**src/rtl/prio_encoder_n.sv**
```systemverilog
// One-entry registered priority encoder with valid/ready handshake and a multi-hot error counter.
// Define ROUND_ROBIN_EN to replace fixed LSB-first priority with a rotating-pointer scheme.
module prio_encoder_n #(
  parameter int unsigned WIDTH = 8,
  parameter int unsigned IDX_W = 3
) (
  input  logic             clk,
  input  logic             rst_n,
  input  logic             in_valid,
  output logic             in_ready,
  input  logic [WIDTH-1:0] i,
  output logic             out_valid,
  input  logic             out_ready,
  output logic [IDX_W-1:0] y,
  output logic             none,
  output logic             multi,
  output logic [7:0]       err_cnt
);

  typedef enum logic [0:0] {StEmpty, StFull} state_e;

  state_e           state_q, state_d;
  logic [IDX_W-1:0] y_q, y_d;
  logic             none_q, none_d;
  logic             multi_q, multi_d;
  logic [7:0]       err_cnt_q, err_cnt_d;

  logic             accept;
  logic [IDX_W-1:0] win;
  logic             vec_none;
  logic             vec_multi;

  assign vec_none  = ~|i;
  // Clearing the lowest set bit leaves something only if two or more bits were set.
  assign vec_multi = |(i & (i - WIDTH'(1)));

`ifdef ROUND_ROBIN_EN
  logic [IDX_W-1:0]   ptr_q, ptr_d;
  logic [2*WIDTH-1:0] dbl;
  logic [WIDTH-1:0]   rot;
  logic [IDX_W:0]     off;
  logic [IDX_W:0]     sum;
  logic               found;

  // Rotate so bit ptr lands at position 0, then take the lowest set bit.
  always_comb begin
    dbl   = {i, i} >> ptr_q;
    rot   = dbl[WIDTH-1:0];
    off   = '0;
    found = 1'b0;
    for (int k = 0; k < WIDTH; k++) begin
      if (!found && rot[k]) begin
        off   = (IDX_W+1)'(k);
        found = 1'b1;
      end
    end
    sum = {1'b0, ptr_q} + off;
    if (sum >= (IDX_W+1)'(WIDTH)) begin
      sum = sum - (IDX_W+1)'(WIDTH);
    end
    win = found ? sum[IDX_W-1:0] : '0;
  end

  always_comb begin
    ptr_d = ptr_q;
    if (accept && !vec_none) begin
      ptr_d = (win == IDX_W'(WIDTH - 1)) ? '0 : win + IDX_W'(1);
    end
  end

  always_ff @(posedge clk or negedge rst_n) begin
    if (!rst_n) begin
      ptr_q <= '0;
    end else begin
      ptr_q <= ptr_d;
    end
  end
`else
  logic found;

  always_comb begin
    win   = '0;
    found = 1'b0;
    for (int k = 0; k < WIDTH; k++) begin
      if (!found && i[k]) begin
        win   = IDX_W'(k);
        found = 1'b1;
      end
    end
  end
`endif

  assign out_valid = (state_q == StFull);
  assign in_ready  = !out_valid || out_ready;
  assign accept    = in_valid && in_ready;

  always_comb begin
    state_d   = state_q;
    y_d       = y_q;
    none_d    = none_q;
    multi_d   = multi_q;
    err_cnt_d = err_cnt_q;
    if (accept) begin
      state_d = StFull;
      y_d     = win;
      none_d  = vec_none;
      multi_d = vec_multi;
      if (vec_multi && (err_cnt_q != 8'hFF)) begin
        err_cnt_d = err_cnt_q + 8'd1;
      end
    end else if (out_ready) begin
      state_d = StEmpty;
    end
  end

  always_ff @(posedge clk or negedge rst_n) begin
    if (!rst_n) begin
      state_q   <= StEmpty;
      y_q       <= '0;
      none_q    <= 1'b0;
      multi_q   <= 1'b0;
      err_cnt_q <= '0;
    end else begin
      state_q   <= state_d;
      y_q       <= y_d;
      none_q    <= none_d;
      multi_q   <= multi_d;
      err_cnt_q <= err_cnt_d;
    end
  end

  assign y       = y_q;
  assign none    = none_q;
  assign multi   = multi_q;
  assign err_cnt = err_cnt_q;

endmodule

```
**config.mk**
```make
export PLATFORM = ihp-sg13g2
export DESIGN_NAME = prio_encoder_n
export DESIGN_NICKNAME = d
export VERILOG_FILES = /design/src/rtl/prio_encoder_n.sv
export SDC_FILE = /design/constraint.sdc
export NUM_CORES = 1
export LEC_CHECK = 0
export ABC_CLOCK_PERIOD_IN_PS = 2950
export BUFFER_PORTS_ARGS = -buffer_cell sg13g2_buf_2
export CORE_AREA = 20 20 83 86
export DETAILED_ROUTE_END_ITERATION = 6
export DIE_AREA = 0 0 103 106
export PLACE_DENSITY = 0.64
export SLEW_MARGIN = 25
export SYNTH_ARGS = -nofsm -noshare
export SYNTH_HDL_FRONTEND = slang
export SYNTH_SLANG_ARGS = --single-unit
export TNS_END_PERCENT = 30
```
**constraint.sdc**
```tcl
create_clock -name clk -period 2.95 [get_ports clk]
set_clock_uncertainty 0.05 [all_clocks]
set_input_delay 0.59 -clock clk [delete_from_list [all_inputs] [get_ports clk]]
set_output_delay 0.59 -clock clk [all_outputs]
set_load 0.02 [all_outputs]
```
## Word level (Yosys, flattened, before mapping)

Cells that the tools add are included.

| word-level totals | value |
|---|---|
| register bits | 14 |
| bits of input ports | 12 |
| logic and storage cells | 48 |

| operators by class | value |
|---|---|
| add/sub/neg operators | 2 |
| equal/unequal tests | 1 |
| multiplexer cells | 16 |
| bitwise logic cells | 1 |
| reduce and logical (&&, ||, !) cells | 23 |

Operator list:

| operator | count |
|---|---|
| 8-bit OR reduction | 2 |
| 3-bit 2-to-1 mux | 5 |
| 1-bit 2-to-1 mux | 10 |
| 1-bit logical AND | 9 |
| 1-bit zero test | 9 |
| 8-bit by 1-bit adder with 8-bit output, second input constant | 1 |
| 8-bit AND | 1 |
| 8-bit inequality test, second input constant | 1 |
| 8-bit by 1-bit subtractor with 8-bit output, second input constant | 1 |
| 2-bit 2-to-1 mux | 1 |
| 2-bit AND reduction | 1 |
| 2-bit nonzero test | 1 |
| 1-bit logical OR | 1 |

## Depth between registers and ports, before layout

Gate-level depths: netlist of run 1.

| depth | value |
|---|---|
| word-level depth | 22 |
| gate-level depth with buffers | 6 |
| depth with buffers taken out | 5 |

## Least setup slack after synthesis of run 1

No wires, ideal clock.

| path | value |
|---|---|
| path type | input to register |
| from | input i[1] |
| to | register err_cnt_q[5], in the netlist err_cnt[5] |
| arrival | 1.364 ns |
| setup slack | 1.418 ns |
| cell stages on the path | 5 |
| path buffers | 0 |
| cell sequence | nor4_2 o21ai_1 nand3_1 a21oi_1 mux2_1 |

| on the way | value |
|---|---|
| cells in the longest elaborated chain, start to end | 5 |

RTL lines:

| item | RTL line | RTL |
|---|---|---|
| start, declared | 11 | `input logic [WIDTH-1:0] i,` |
| 8-bit by 1-bit subtractor with 8-bit output | 35 | `assign vec_multi = \|(i & (i - WIDTH'(1)));` |
| 8-bit AND (*) | 35 |  |
| 8-bit OR reduction (*) | 35 |  |
| 1-bit logical AND (*) | 108 | `if (vec_multi && (err_cnt_q != 8'hFF)) begin` |
| 2-bit AND reduction (no source line) (*) | n/a |  |
| end signal, assigned | 128 | `err_cnt_q <= err_cnt_d;` |
| end, declared | 26 | `logic [7:0] err_cnt_q, err_cnt_d;` |

Mark *: on every way between the ends. The rest lies on a longest branch, timed or not.
A chain may end at the register's enable or synchronous reset.

## Worst setup path after layout of run 1

Same ends and word-level chain as after synthesis.

==> results_dict.tcl, run 1 <==
set metrics [dict create \
    run_status "completed" \
    crit_arrival_ns 1.62 \
    period_share_pct 54.3 \
    cts.reportedPaths.clkPinSlew_ns 0.07 \
    cts_tree "built" \
    cts.hold.buffers_added 0 \
    synth_sequential_area_ratio_pct 45.8 \
    drtIter0Drc 58 \
    power.density_mw_per_mm2 325 \
    max_freq_ghz 0.624 \
    critPathRequiredTime_ns 2.96 \
    drc 0 \
    cts_max_path_buffers 2 \
    start_util_pct 39.7 \
    grt_first_pass_wirelength_um 4870 \
    die_width_um 103 \
    mostFrequentLayoutCells "29 x sg13g2_buf_2, 14 x sg13g2_nand2_1, 14 x sg13g2_dfrbpq_1, 12 x sg13g2_o21ai_1" \
    period_minus_slack_ns 1.60 \
    number_of_buffers_created_by_cts 3 \
    buffer_ports.inserted 26 \
    p_total_mw 0.574 \
    route.detailed.vias_per_inst 6.03 \
    place_worst_setup_slack_ns 1.18 \
    critical_path.max_fanout 8 \
    cts_htree_levels 1 \
    post_cts.repair.setup_buffers 0 \
    num_io_pins 27 \
    final-hold-violation-count 0 \
    insertion_delay_ns 0.17 \
    grt_setup_unrepaired "false" \
    die-height_um 106 \
    post_route_cells_drive_above_1_share_pct 25.2 \
    crit_path_cell_trace "buf_2 -> nor4_2 -> o21ai_1 -> nand3_1 -> a21oi_1 -> mux2_1" \
    ctsRootBufferMaster "sg13g2_buf_2" \
    synthCells 97 \
    cp_top_family "simple AND/OR/NAND/NOR gates" \
    floorplan_core_area_sq_mm 0.00377 \
    detail_route.wirelength_um 3030 \
    rows 16 \
    worst_ir_drop_vdd_mv 2.09 \
    place_congestion 0.533 \
    wl_per_cell_um 23.9 \
    criticalPathCategory "primary input to flop" \
    critical_path_buf_inv_count 1 \
    max-slew-margin-rel_pct 85.6 \
    totalNegativeSetupSlack_ns 0 \
    drv.max_cap_violation_count 0 \
    num-nets-final 141 \
    num_tap_cells 0 \
    drv_slew 0 \
    avgSynthCellArea_sq_um 15.4 \
    dp.final_hpwl_um 2510 \
    final_common_cell "sg13g2_buf_2" \
    residual_antenna_violating_net_count_after_detailed_routing 0 \
    critPathMaxStageDelay_ns 0.33 \
    grt_antenna_before_repair 0 \
    post_synth_num_cell_types 23 \
    multi_input_gate_area_in_the_final_layout_sq_um 764 \
    setup_viol_count_final 0 \
    insertedDiodeCount 0 \
    hp-class "flop to flop" \
    grt_start_max_net_pins 9 \
    crit_path_top_delay_cell "sg13g2_nor4_2" \
    setup.worst_path.end_class "flop" \
    first_pass_iters 4 \
    finish.utilization_pct 46.8 \
    via_count 766 \
    design.die.area_sq_mm 0.0109 \
    setup_slack_ns 1.35 \
    synthesis.nets 109 \
    tightestPinTransition_ns 0.362 \
    cts.sinks 14 \
    synth-seq-cells 14 \
    grt.overflow.total 0 \
    cts_resized 0 \
    synthesis.yosys.warnings 1 \
    sequential_cell_area_sq_um 686 \
    kind_of_start_point_of_the_critical_path "primary input" \
    mappedNetlistArea_sq_mm 0.00150 \
    fillers 254 \
    gr-usage-all-layers_pct 4.05 \
    fanout_violations 0 \
    number_of_global_route_vias_before_repair 797 \
    power.leakage_nw 127 \
    area_growth_syn_to_layout_pct 17.9 \
]
[layout make-up]
class,count,share of cell area (%)
inverter,7,2.16
clock buffer,3,1.54
timing repair buffer,28,14.2
multi-input combinational,75,43.3
sequential,14,38.8
[cells in the mapped netlist]
master / instances / share of area (%)
sg13g2_a21o_1: 2 / 1.7
sg13g2_a21oi_1: 7 / 4.2
sg13g2_a21oi_2: 2 / 1.9
sg13g2_a221oi_1: 3 / 2.9
sg13g2_a22oi_1: 1 / 0.72
sg13g2_and2_1: 2 / 1.2
sg13g2_and4_1: 2 / 1.9
sg13g2_buf_2: 1 / 0.61
sg13g2_dfrbpq_1: 14 / 46
sg13g2_inv_1: 7 / 2.5
sg13g2_mux2_1: 2 / 2.4
sg13g2_nand2_1: 14 / 6.8
sg13g2_nand2b_1: 2 / 1.2
sg13g2_nand3_1: 5 / 3.0
sg13g2_nand4_1: 4 / 2.9
sg13g2_nor2_1: 3 / 1.5
sg13g2_nor3_1: 6 / 3.6
sg13g2_nor4_1: 1 / 0.73
sg13g2_nor4_2: 1 / 1.5
sg13g2_o21ai_1: 12 / 7.3
sg13g2_or2_1: 1 / 0.61
sg13g2_xnor2_1: 1 / 0.97
sg13g2_xor2_1: 4 / 3.9
[metrics by stage]
step           area [sq um]  hold slack [ns]  instances
2_1_floorplan          1500            0.272         97
3_3_place_gp           1740            0.224        124
3_5_place_dp           1740            0.229        124
4_1_cts                1770            0.249        127
5_1_grt                1770            0.267        127
6_report               1770            0.247        127
[tightest hold or removal path, stage by stage, from the launching register on]
cell and delay, ns:
sg13g2_dfrbpq_1 0.19, sg13g2_nand2_1 0.04, sg13g2_o21ai_1 0.04
[flip-flops by register name, indices dropped and copies added (netlist names)]
name	count
err_cnt	8
y	3
out_valid	1
none	1
multi	1
[logic make-up (layout without fill, tap and decap cells)]
| kind of cell | after synthesis | count (layout) | synth area share (%) |
|---|---|---|---|
| simple gates | 41 | 41 | 25.0 |
| compound gates | 27 | 27 | 18.8 |
| flops | 14 | 14 | 45.8 |
| buf+inv | 8 | 38 | 3.15 |
| xor+xnor | 5 | 5 | 4.85 |
| mux | 2 | 2 | 2.42 |
[per-layer routing]
layer | GRT usage, % | up-vias | wire length (um)
Metal1 | - | 422 | -
Metal2 | 11.2 | 333 | 1650
Metal3 | 5.83 | 11 | 1310
Metal4 | 0 | 0 | 81
Metal5 | 0 | - | 0
[path summary, 6_finish.rpt]
path / start / depth (start not counted) / slack, ns / endpoint
max in group asynchronous: rst_n / 2 / 1.96 / err_cnt[4]
min: y[1] / 2 / 0.25 / y[1]
min reg2reg: y[1] / 2 / 0.25 / y[1]
min in group asynchronous: rst_n / 1 / 0.60 / err_cnt[6]
max: i[1] / 6 / 1.35 / err_cnt[5]
max reg2reg: err_cnt[1] / 5 / 1.62 / err_cnt[1]
[power breakdown]
part | internal, mW | total, mW | switching, mW
sequential | 0.327 | 0.361 | 0.0349
combinational | 0.0689 | 0.157 | 0.0876
clock | 0.0205 | 0.0559 | 0.0353
Note: power is estimated with default switching activity, not from simulation.
==> run 2, diff against run 1 <==
--- a/config.mk
+++ b/config.mk
@@ -5,12 +5,12 @@
 export SDC_FILE = /design/constraint.sdc
 export NUM_CORES = 1
 export LEC_CHECK = 0
-export ABC_CLOCK_PERIOD_IN_PS = 2950
+export ABC_CLOCK_PERIOD_IN_PS = 1400
 export BUFFER_PORTS_ARGS = -buffer_cell sg13g2_buf_2
 export CORE_AREA = 20 20 83 86
 export DETAILED_ROUTE_END_ITERATION = 6
 export DIE_AREA = 0 0 103 106
-export PLACE_DENSITY = 0.64
+export PLACE_DENSITY = 0.66
 export SLEW_MARGIN = 25
 export SYNTH_ARGS = -nofsm -noshare
 export SYNTH_HDL_FRONTEND = slang
==> constraint.sdc (replaced) <==
create_clock -name clk -period 1.4 [get_ports clk]
set_clock_uncertainty 0.05 [all_clocks]
set_input_delay 0.28 -clock clk [delete_from_list [all_inputs] [get_ports clk]]
set_output_delay 0.28 -clock clk [all_outputs]
set_load 0.02 [all_outputs]
==> run 2 against run 1 <==
Global-route usage is 0.13 points higher. First-iteration DRC count fell by 33%. Wire length rose by 2.4%. Largest cell class unchanged. Highest routed layer unchanged. Critical path type is now flop to flop.
==> results_dict.tcl, run 2 (same netlist as run 1, synthesis figures left out) <==
set metrics [dict create \
    run_status "completed" \
    tightestPinTransition_ns 0.255 \
    largest_reg_flops 8 \
    insertedDiodeCount 0 \
    cp_top_family "compound AO/OA/AOI/OAI gates" \
    kind_of_start_point_of_the_critical_path "flop" \
    crit_arrival_ns 1.24 \
    regToRegEndpoint "err_cnt[4]" \
    grt_antenna_before_repair 0 \
    final_common_cell "sg13g2_buf_2" \
    layoutNonFillerInstCount 132 \
    worst_ir_drop_vdd_mv 4.53 \
    insertion_delay_ns 0.17 \
    whs_path_depth 3 \
    via_count 788 \
    p_total_mw 1.21 \
    power_frac_clock_pct 9.6 \
    power.sequential.fraction_pct 62.7 \
    detail_route.wirelength_um 3110 \
    drc 0 \
    area_growth_syn_to_layout_pct 20.4 \
    start_util_pct 39.7 \
    crit_path_top_delay_cell "sg13g2_dfrbpq_1" \
    fillers 232 \
    critical_path.startpoint "err_cnt[1]" \
    worst_r2r_setup_slack_ns 0.16 \
    cts.sinks 14 \
    crit_path_cell_trace "and4_1 -> a221oi_1 -> buf_1 -> nand3_1 -> o21ai_1 -> xor2_1" \
    buffer_ports.inserted 26 \
    worst_r2r_startpoint "err_cnt[1]" \
    number_of_buffers_created_by_cts 3 \
    setup_viol_count_final 0 \
    num_tap_cells 0 \
    hold_path.startpoint "in_valid" \
    finalInstanceArea_sq_mm 0.00180 \
    period_share_pct 88.5 \
    num-nets-final 146 \
    cts.hold.buffers_added 0 \
    grt_start_max_net_pins 9 \
    hp-class "primary input to flop" \
    grt.overflow.total 0 \
    residual_antenna_violating_net_count_after_detailed_routing 0 \
    critPathRequiredTime_ns 1.40 \
    rows 16 \
    drv_slew 0 \
    floorplan_core_area_sq_mm 0.00377 \
    ctsRootBufferMaster "sg13g2_buf_2" \
    dpl.cell_count 129 \
    power.leakage_nw 129 \
    grt_setup_unrepaired "false" \
    die_width_um 103 \
    critical_path_buf_inv_count 1 \
    worst_hold_path.endpoint "out_valid" \
    worst_hold_slack_ns 0.245 \
    cts_resized 0 \
    post_route_cells_drive_above_1_share_pct 24.2 \
    finish.utilization_pct 47.7 \
    cts.reportedPaths.clkPinSlew_ns 0.07 \
    combPwrFrac_pct 27.8 \
    period_minus_slack_ns 1.24 \
    grt_first_pass_wirelength_um 5000 \
    design.die.area_sq_mm 0.0109 \
    cts_tree "built" \
    critPathMaxStageDelay_ns 0.23 \
    route.detailed.vias_per_inst 5.97 \
    fanout_violations 0 \
    place_worst_setup_slack_ns 0.0755 \
    critical_path.max_fanout 6 \
    place_congestion 0.551 \
    wl_per_cell_um 23.5 \
    die-height_um 106 \
    setup.worst_path.end_class "flop" \
    gr-usage-all-layers_pct 4.17 \
    power.density_mw_per_mm2 674 \
    criticalPathCategory "flop to flop" \
    reg2reg_depth 6 \
    p_switching_mw 0.337 \
    mostFrequentLayoutCells "29 x sg13g2_buf_2, 14 x sg13g2_nand2_1, 14 x sg13g2_dfrbpq_1, 12 x sg13g2_o21ai_1" \
    cts_max_path_buffers 2 \
    max_freq_ghz 0.807 \
    first_pass_iters 4 \
    power.share.switching_pct 27.7 \
    cts_htree_levels 1 \
    p_int_mw 0.878 \
    setup_slack_ns 0.161 \
    placedInstanceArea_sq_mm 0.00177 \
    totalNegativeSetupSlack_ns 0 \
    drtIter0Drc 39 \
    number_of_global_route_vias_before_repair 802 \
    post_cts.repair.setup_buffers 0 \
    max-slew-margin-rel_pct 89.8 \
    dp.final_hpwl_um 2600 \
    num_io_pins 27 \
    final-hold-violation-count 0 \
    drv.max_cap_violation_count 0 \
]
run 2: cell type report:
| type | instances | area (sq um) | area share (%) |
|---|---|---|---|
| timing repair buffer | 33 | 287 | 15.9 |
| multi-input combinational | 75 | 764 | 42.4 |
| clock buffer | 3 | 27.2 | 1.51 |
| inverter | 7 | 38.1 | 2.11 |
| sequential | 14 | 686 | 38.1 |
run 2: power by group through the flow:
stage / clock (mW) / combinational (mW) / sequential (mW)
after floorplan: 0 / 0.143 / 0.823
after global placement: 0 / 0.337 / 0.773
after detailed placement: 0 / 0.345 / 0.777
after CTS: 0.124 / 0.346 / 0.765
after global routing: 0.134 / 0.373 / 0.775
final: 0.116 / 0.337 / 0.761
run 2: how the worst max path moves through the flow:
stage | to | slack, ns | cells after the start
after floorplan | err_cnt[1] | 0.16 | 6
after global placement | err_cnt[5] | 0.12 | 6
after detailed placement | err_cnt[5] | 0.08 | 6
after CTS | err_cnt[4] | 0.15 | 6
after global routing | err_cnt[4] | 0.03 | 6
final | err_cnt[4] | 0.16 | 6
run 2: worst reg2reg max path, stage by stage (launching register included):
cell and delay, ns:
sg13g2_dfrbpq_1 0.23, sg13g2_and4_1 0.16, sg13g2_a221oi_1 0.14, sg13g2_buf_1 0.16, sg13g2_nand3_1 0.10, sg13g2_o21ai_1 0.14, sg13g2_xor2_1 0.14
run 2: per-layer routing:
metal	track usage, %	wire length, um
Metal3	5.99	1290
Metal2	11.5	1750
Metal5	0	0
Metal4	0	66
==> run 3, diff against run 2 <==
--- a/config.mk
+++ b/config.mk
@@ -7,9 +7,9 @@
 export LEC_CHECK = 0
 export ABC_CLOCK_PERIOD_IN_PS = 1400
 export BUFFER_PORTS_ARGS = -buffer_cell sg13g2_buf_2
-export CORE_AREA = 20 20 83 86
+export CORE_AREA = 22 22 85 88
 export DETAILED_ROUTE_END_ITERATION = 6
-export DIE_AREA = 0 0 103 106
+export DIE_AREA = 0 0 107 110
 export PLACE_DENSITY = 0.66
 export SLEW_MARGIN = 25
 export SYNTH_ARGS = -nofsm -noshare
==> run 3 against run 2 <==
Final cell count up 0.76%. Flip-flop and latch count unchanged. Die area up 7.8%. Maximum frequency down 1.0%. Register-to-register slack about the same. Sequential power up 1%. First-iteration DRC count up 110%. Non-clock buffer count up 1. Largest cell class unchanged.
==> results_dict.tcl, run 3 (same netlist as run 1, synthesis figures left out) <==
set metrics [dict create \
    run_status "completed" \
    cts_tree "built" \
    gr-usage-metal2_pct 11.8 \
    whs_path_depth 2 \
    place_worst_setup_slack_ns 0.0892 \
    cts_resized 0 \
    drv_slew 0 \
    grt_first_pass_wirelength_um 5210 \
    criticalPathCategory "flop to flop" \
    insertedDiodeCount 0 \
    routedLengthmetal2_um 1930 \
    post_route_cells_drive_above_1_share_pct 24.1 \
    worst_ir_drop_vdd_mv 3.58 \
    finish.utilization_pct 44.8 \
    start_util_pct 37.0 \
    worst_hold_slack_ns 0.244 \
    place_congestion 0.492 \
    setup.worst_path.end_class "flop" \
    post_cts.repair.setup_buffers 0 \
    gr-usage-all-layers_pct 4.05 \
    cts.hold.buffers_added 0 \
    wl_per_cell_um 24.8 \
    final_common_cell "sg13g2_buf_2" \
    period_share_pct 89.4 \
    fanout_violations 0 \
    power.sequential.fraction_pct 62.7 \
    grt_most_used_layer "Metal2" \
    combPwrFrac_pct 27.6 \
    first_pass_iters 4 \
    route.detailed.vias_per_inst 6.12 \
    worst_r2r_setup_slack_ns 0.15 \
    via_count 814 \
    p_switching_mw 0.350 \
    grt_antenna_before_repair 0 \
    design.die.area_sq_mm 0.0118 \
    period_minus_slack_ns 1.25 \
    kind_of_start_point_of_the_critical_path "flop" \
    detail_route.wirelength_um 3300 \
    critical_path.startpoint "err_cnt[1]" \
    regToRegEndpoint "err_cnt[1]" \
    dpl.cell_count 130 \
    cts.reportedPaths.clkPinSlew_ns 0.08 \
    drc 0 \
    max_freq_ghz 0.799 \
    max-slew-margin-rel_pct 88.2 \
    grtUsagemetal3_pct 5.13 \
    dp.final_hpwl_um 2680 \
    power.leakage_nw 147 \
    power.share.switching_pct 28.5 \
    placedInstanceArea_sq_mm 0.00178 \
    worst_r2r_startpoint "err_cnt[1]" \
    floorplan_core_area_sq_mm 0.00404 \
    grt_start_max_net_pins 9 \
    tightestPinTransition_ns 0.297 \
    grt_setup_unrepaired "false" \
    num-nets-final 147 \
    grt.metal4_usage_pct 0 \
    insertion_delay_ns 0.18 \
    num_io_pins 27 \
    power.density_mw_per_mm2 679 \
    critical_path.max_fanout 6 \
    reg2reg_depth 6 \
    wl_metal3_um 1280 \
    fillers 254 \
    largest_reg_flops 8 \
    die-height_um 110 \
    power_frac_clock_pct 9.8 \
    setup_slack_ns 0.149 \
    setup_viol_count_final 0 \
    cts_max_path_buffers 2 \
    crit_arrival_ns 1.26 \
    final-hold-violation-count 0 \
    num_tap_cells 0 \
    number_of_buffers_created_by_cts 3 \
    drtIter0Drc 83 \
    critPathRequiredTime_ns 1.41 \
    cts.sinks 14 \
    residual_antenna_violating_net_count_after_detailed_routing 0 \
    hp-class "flop to flop" \
    hold_path.startpoint "none" \
    buffer_ports.inserted 26 \
    mostFrequentLayoutCells "29 x sg13g2_buf_2, 14 x sg13g2_nand2_1, 14 x sg13g2_dfrbpq_1, 12 x sg13g2_o21ai_1, 8 x sg13g2_buf_1" \
    layoutNonFillerInstCount 133 \
    area_growth_syn_to_layout_pct 20.8 \
    finalInstanceArea_sq_mm 0.00181 \
    grt.overflow.total 0 \
    drv.max_cap_violation_count 0 \
    rows 17 \
    metal4_wirelength_um 89 \
    totalNegativeSetupSlack_ns 0 \
    die_width_um 107 \
    p_total_mw 1.23 \
    number_of_global_route_vias_before_repair 829 \
    worst_hold_path.endpoint "none" \
    p_int_mw 0.878 \
    ctsRootBufferMaster "sg13g2_buf_2" \
    cts_htree_levels 1 \
]
[run 3: cell types whose count changed in the layout (fill, tap and decap cells not counted)]
cell	before	now
sg13g2_buf_1	7	8
[run 3: power groups by stage]
stage	Sequential, mW	Clock, mW	Combinational (mW)
2_1_floorplan	0.823	0	0.143
3_3_place_gp	0.776	0	0.339
3_5_place_dp	0.780	0	0.344
4_1_cts	0.769	0.122	0.346
5_1_grt	0.776	0.131	0.372
6_report	0.770	0.120	0.339
[run 3: area by class of cell]
type	count	area, sq um	area share [%]
Multi-Input combinational cell	75	764	42.2
Sequential cell	14	686	37.9
Timing Repair Buffer	34	294	16.2
Inverter	7	38.1	2.11
Clock buffer	3	27.2	1.50
[run 3: worst max-delay path by stage]
stage / end / cells past startpoint
4_1_cts: err_cnt[1] / 6
3_3_place_gp: err_cnt[5] / 6
6_report: err_cnt[1] / 6
2_1_floorplan: err_cnt[1] / 6
5_1_grt: err_cnt[4] / 6
3_5_place_dp: err_cnt[5] / 6
[run 3: routing by layer]
metal,vias up,share of wire [%]
Metal1,433,-
Metal2,365,59
Metal3,16,39
Metal4,0,2.7
Metal5,-,0
[run 3: worst max-delay path, cell delays in order, from the launching register on]
cell,delay [ns]
sg13g2_dfrbpq_1,0.24
sg13g2_and4_1,0.17
sg13g2_a221oi_1,0.13
sg13g2_buf_1,0.16
sg13g2_nand2_1,0.13
sg13g2_o21ai_1,0.14
sg13g2_xor2_1,0.12
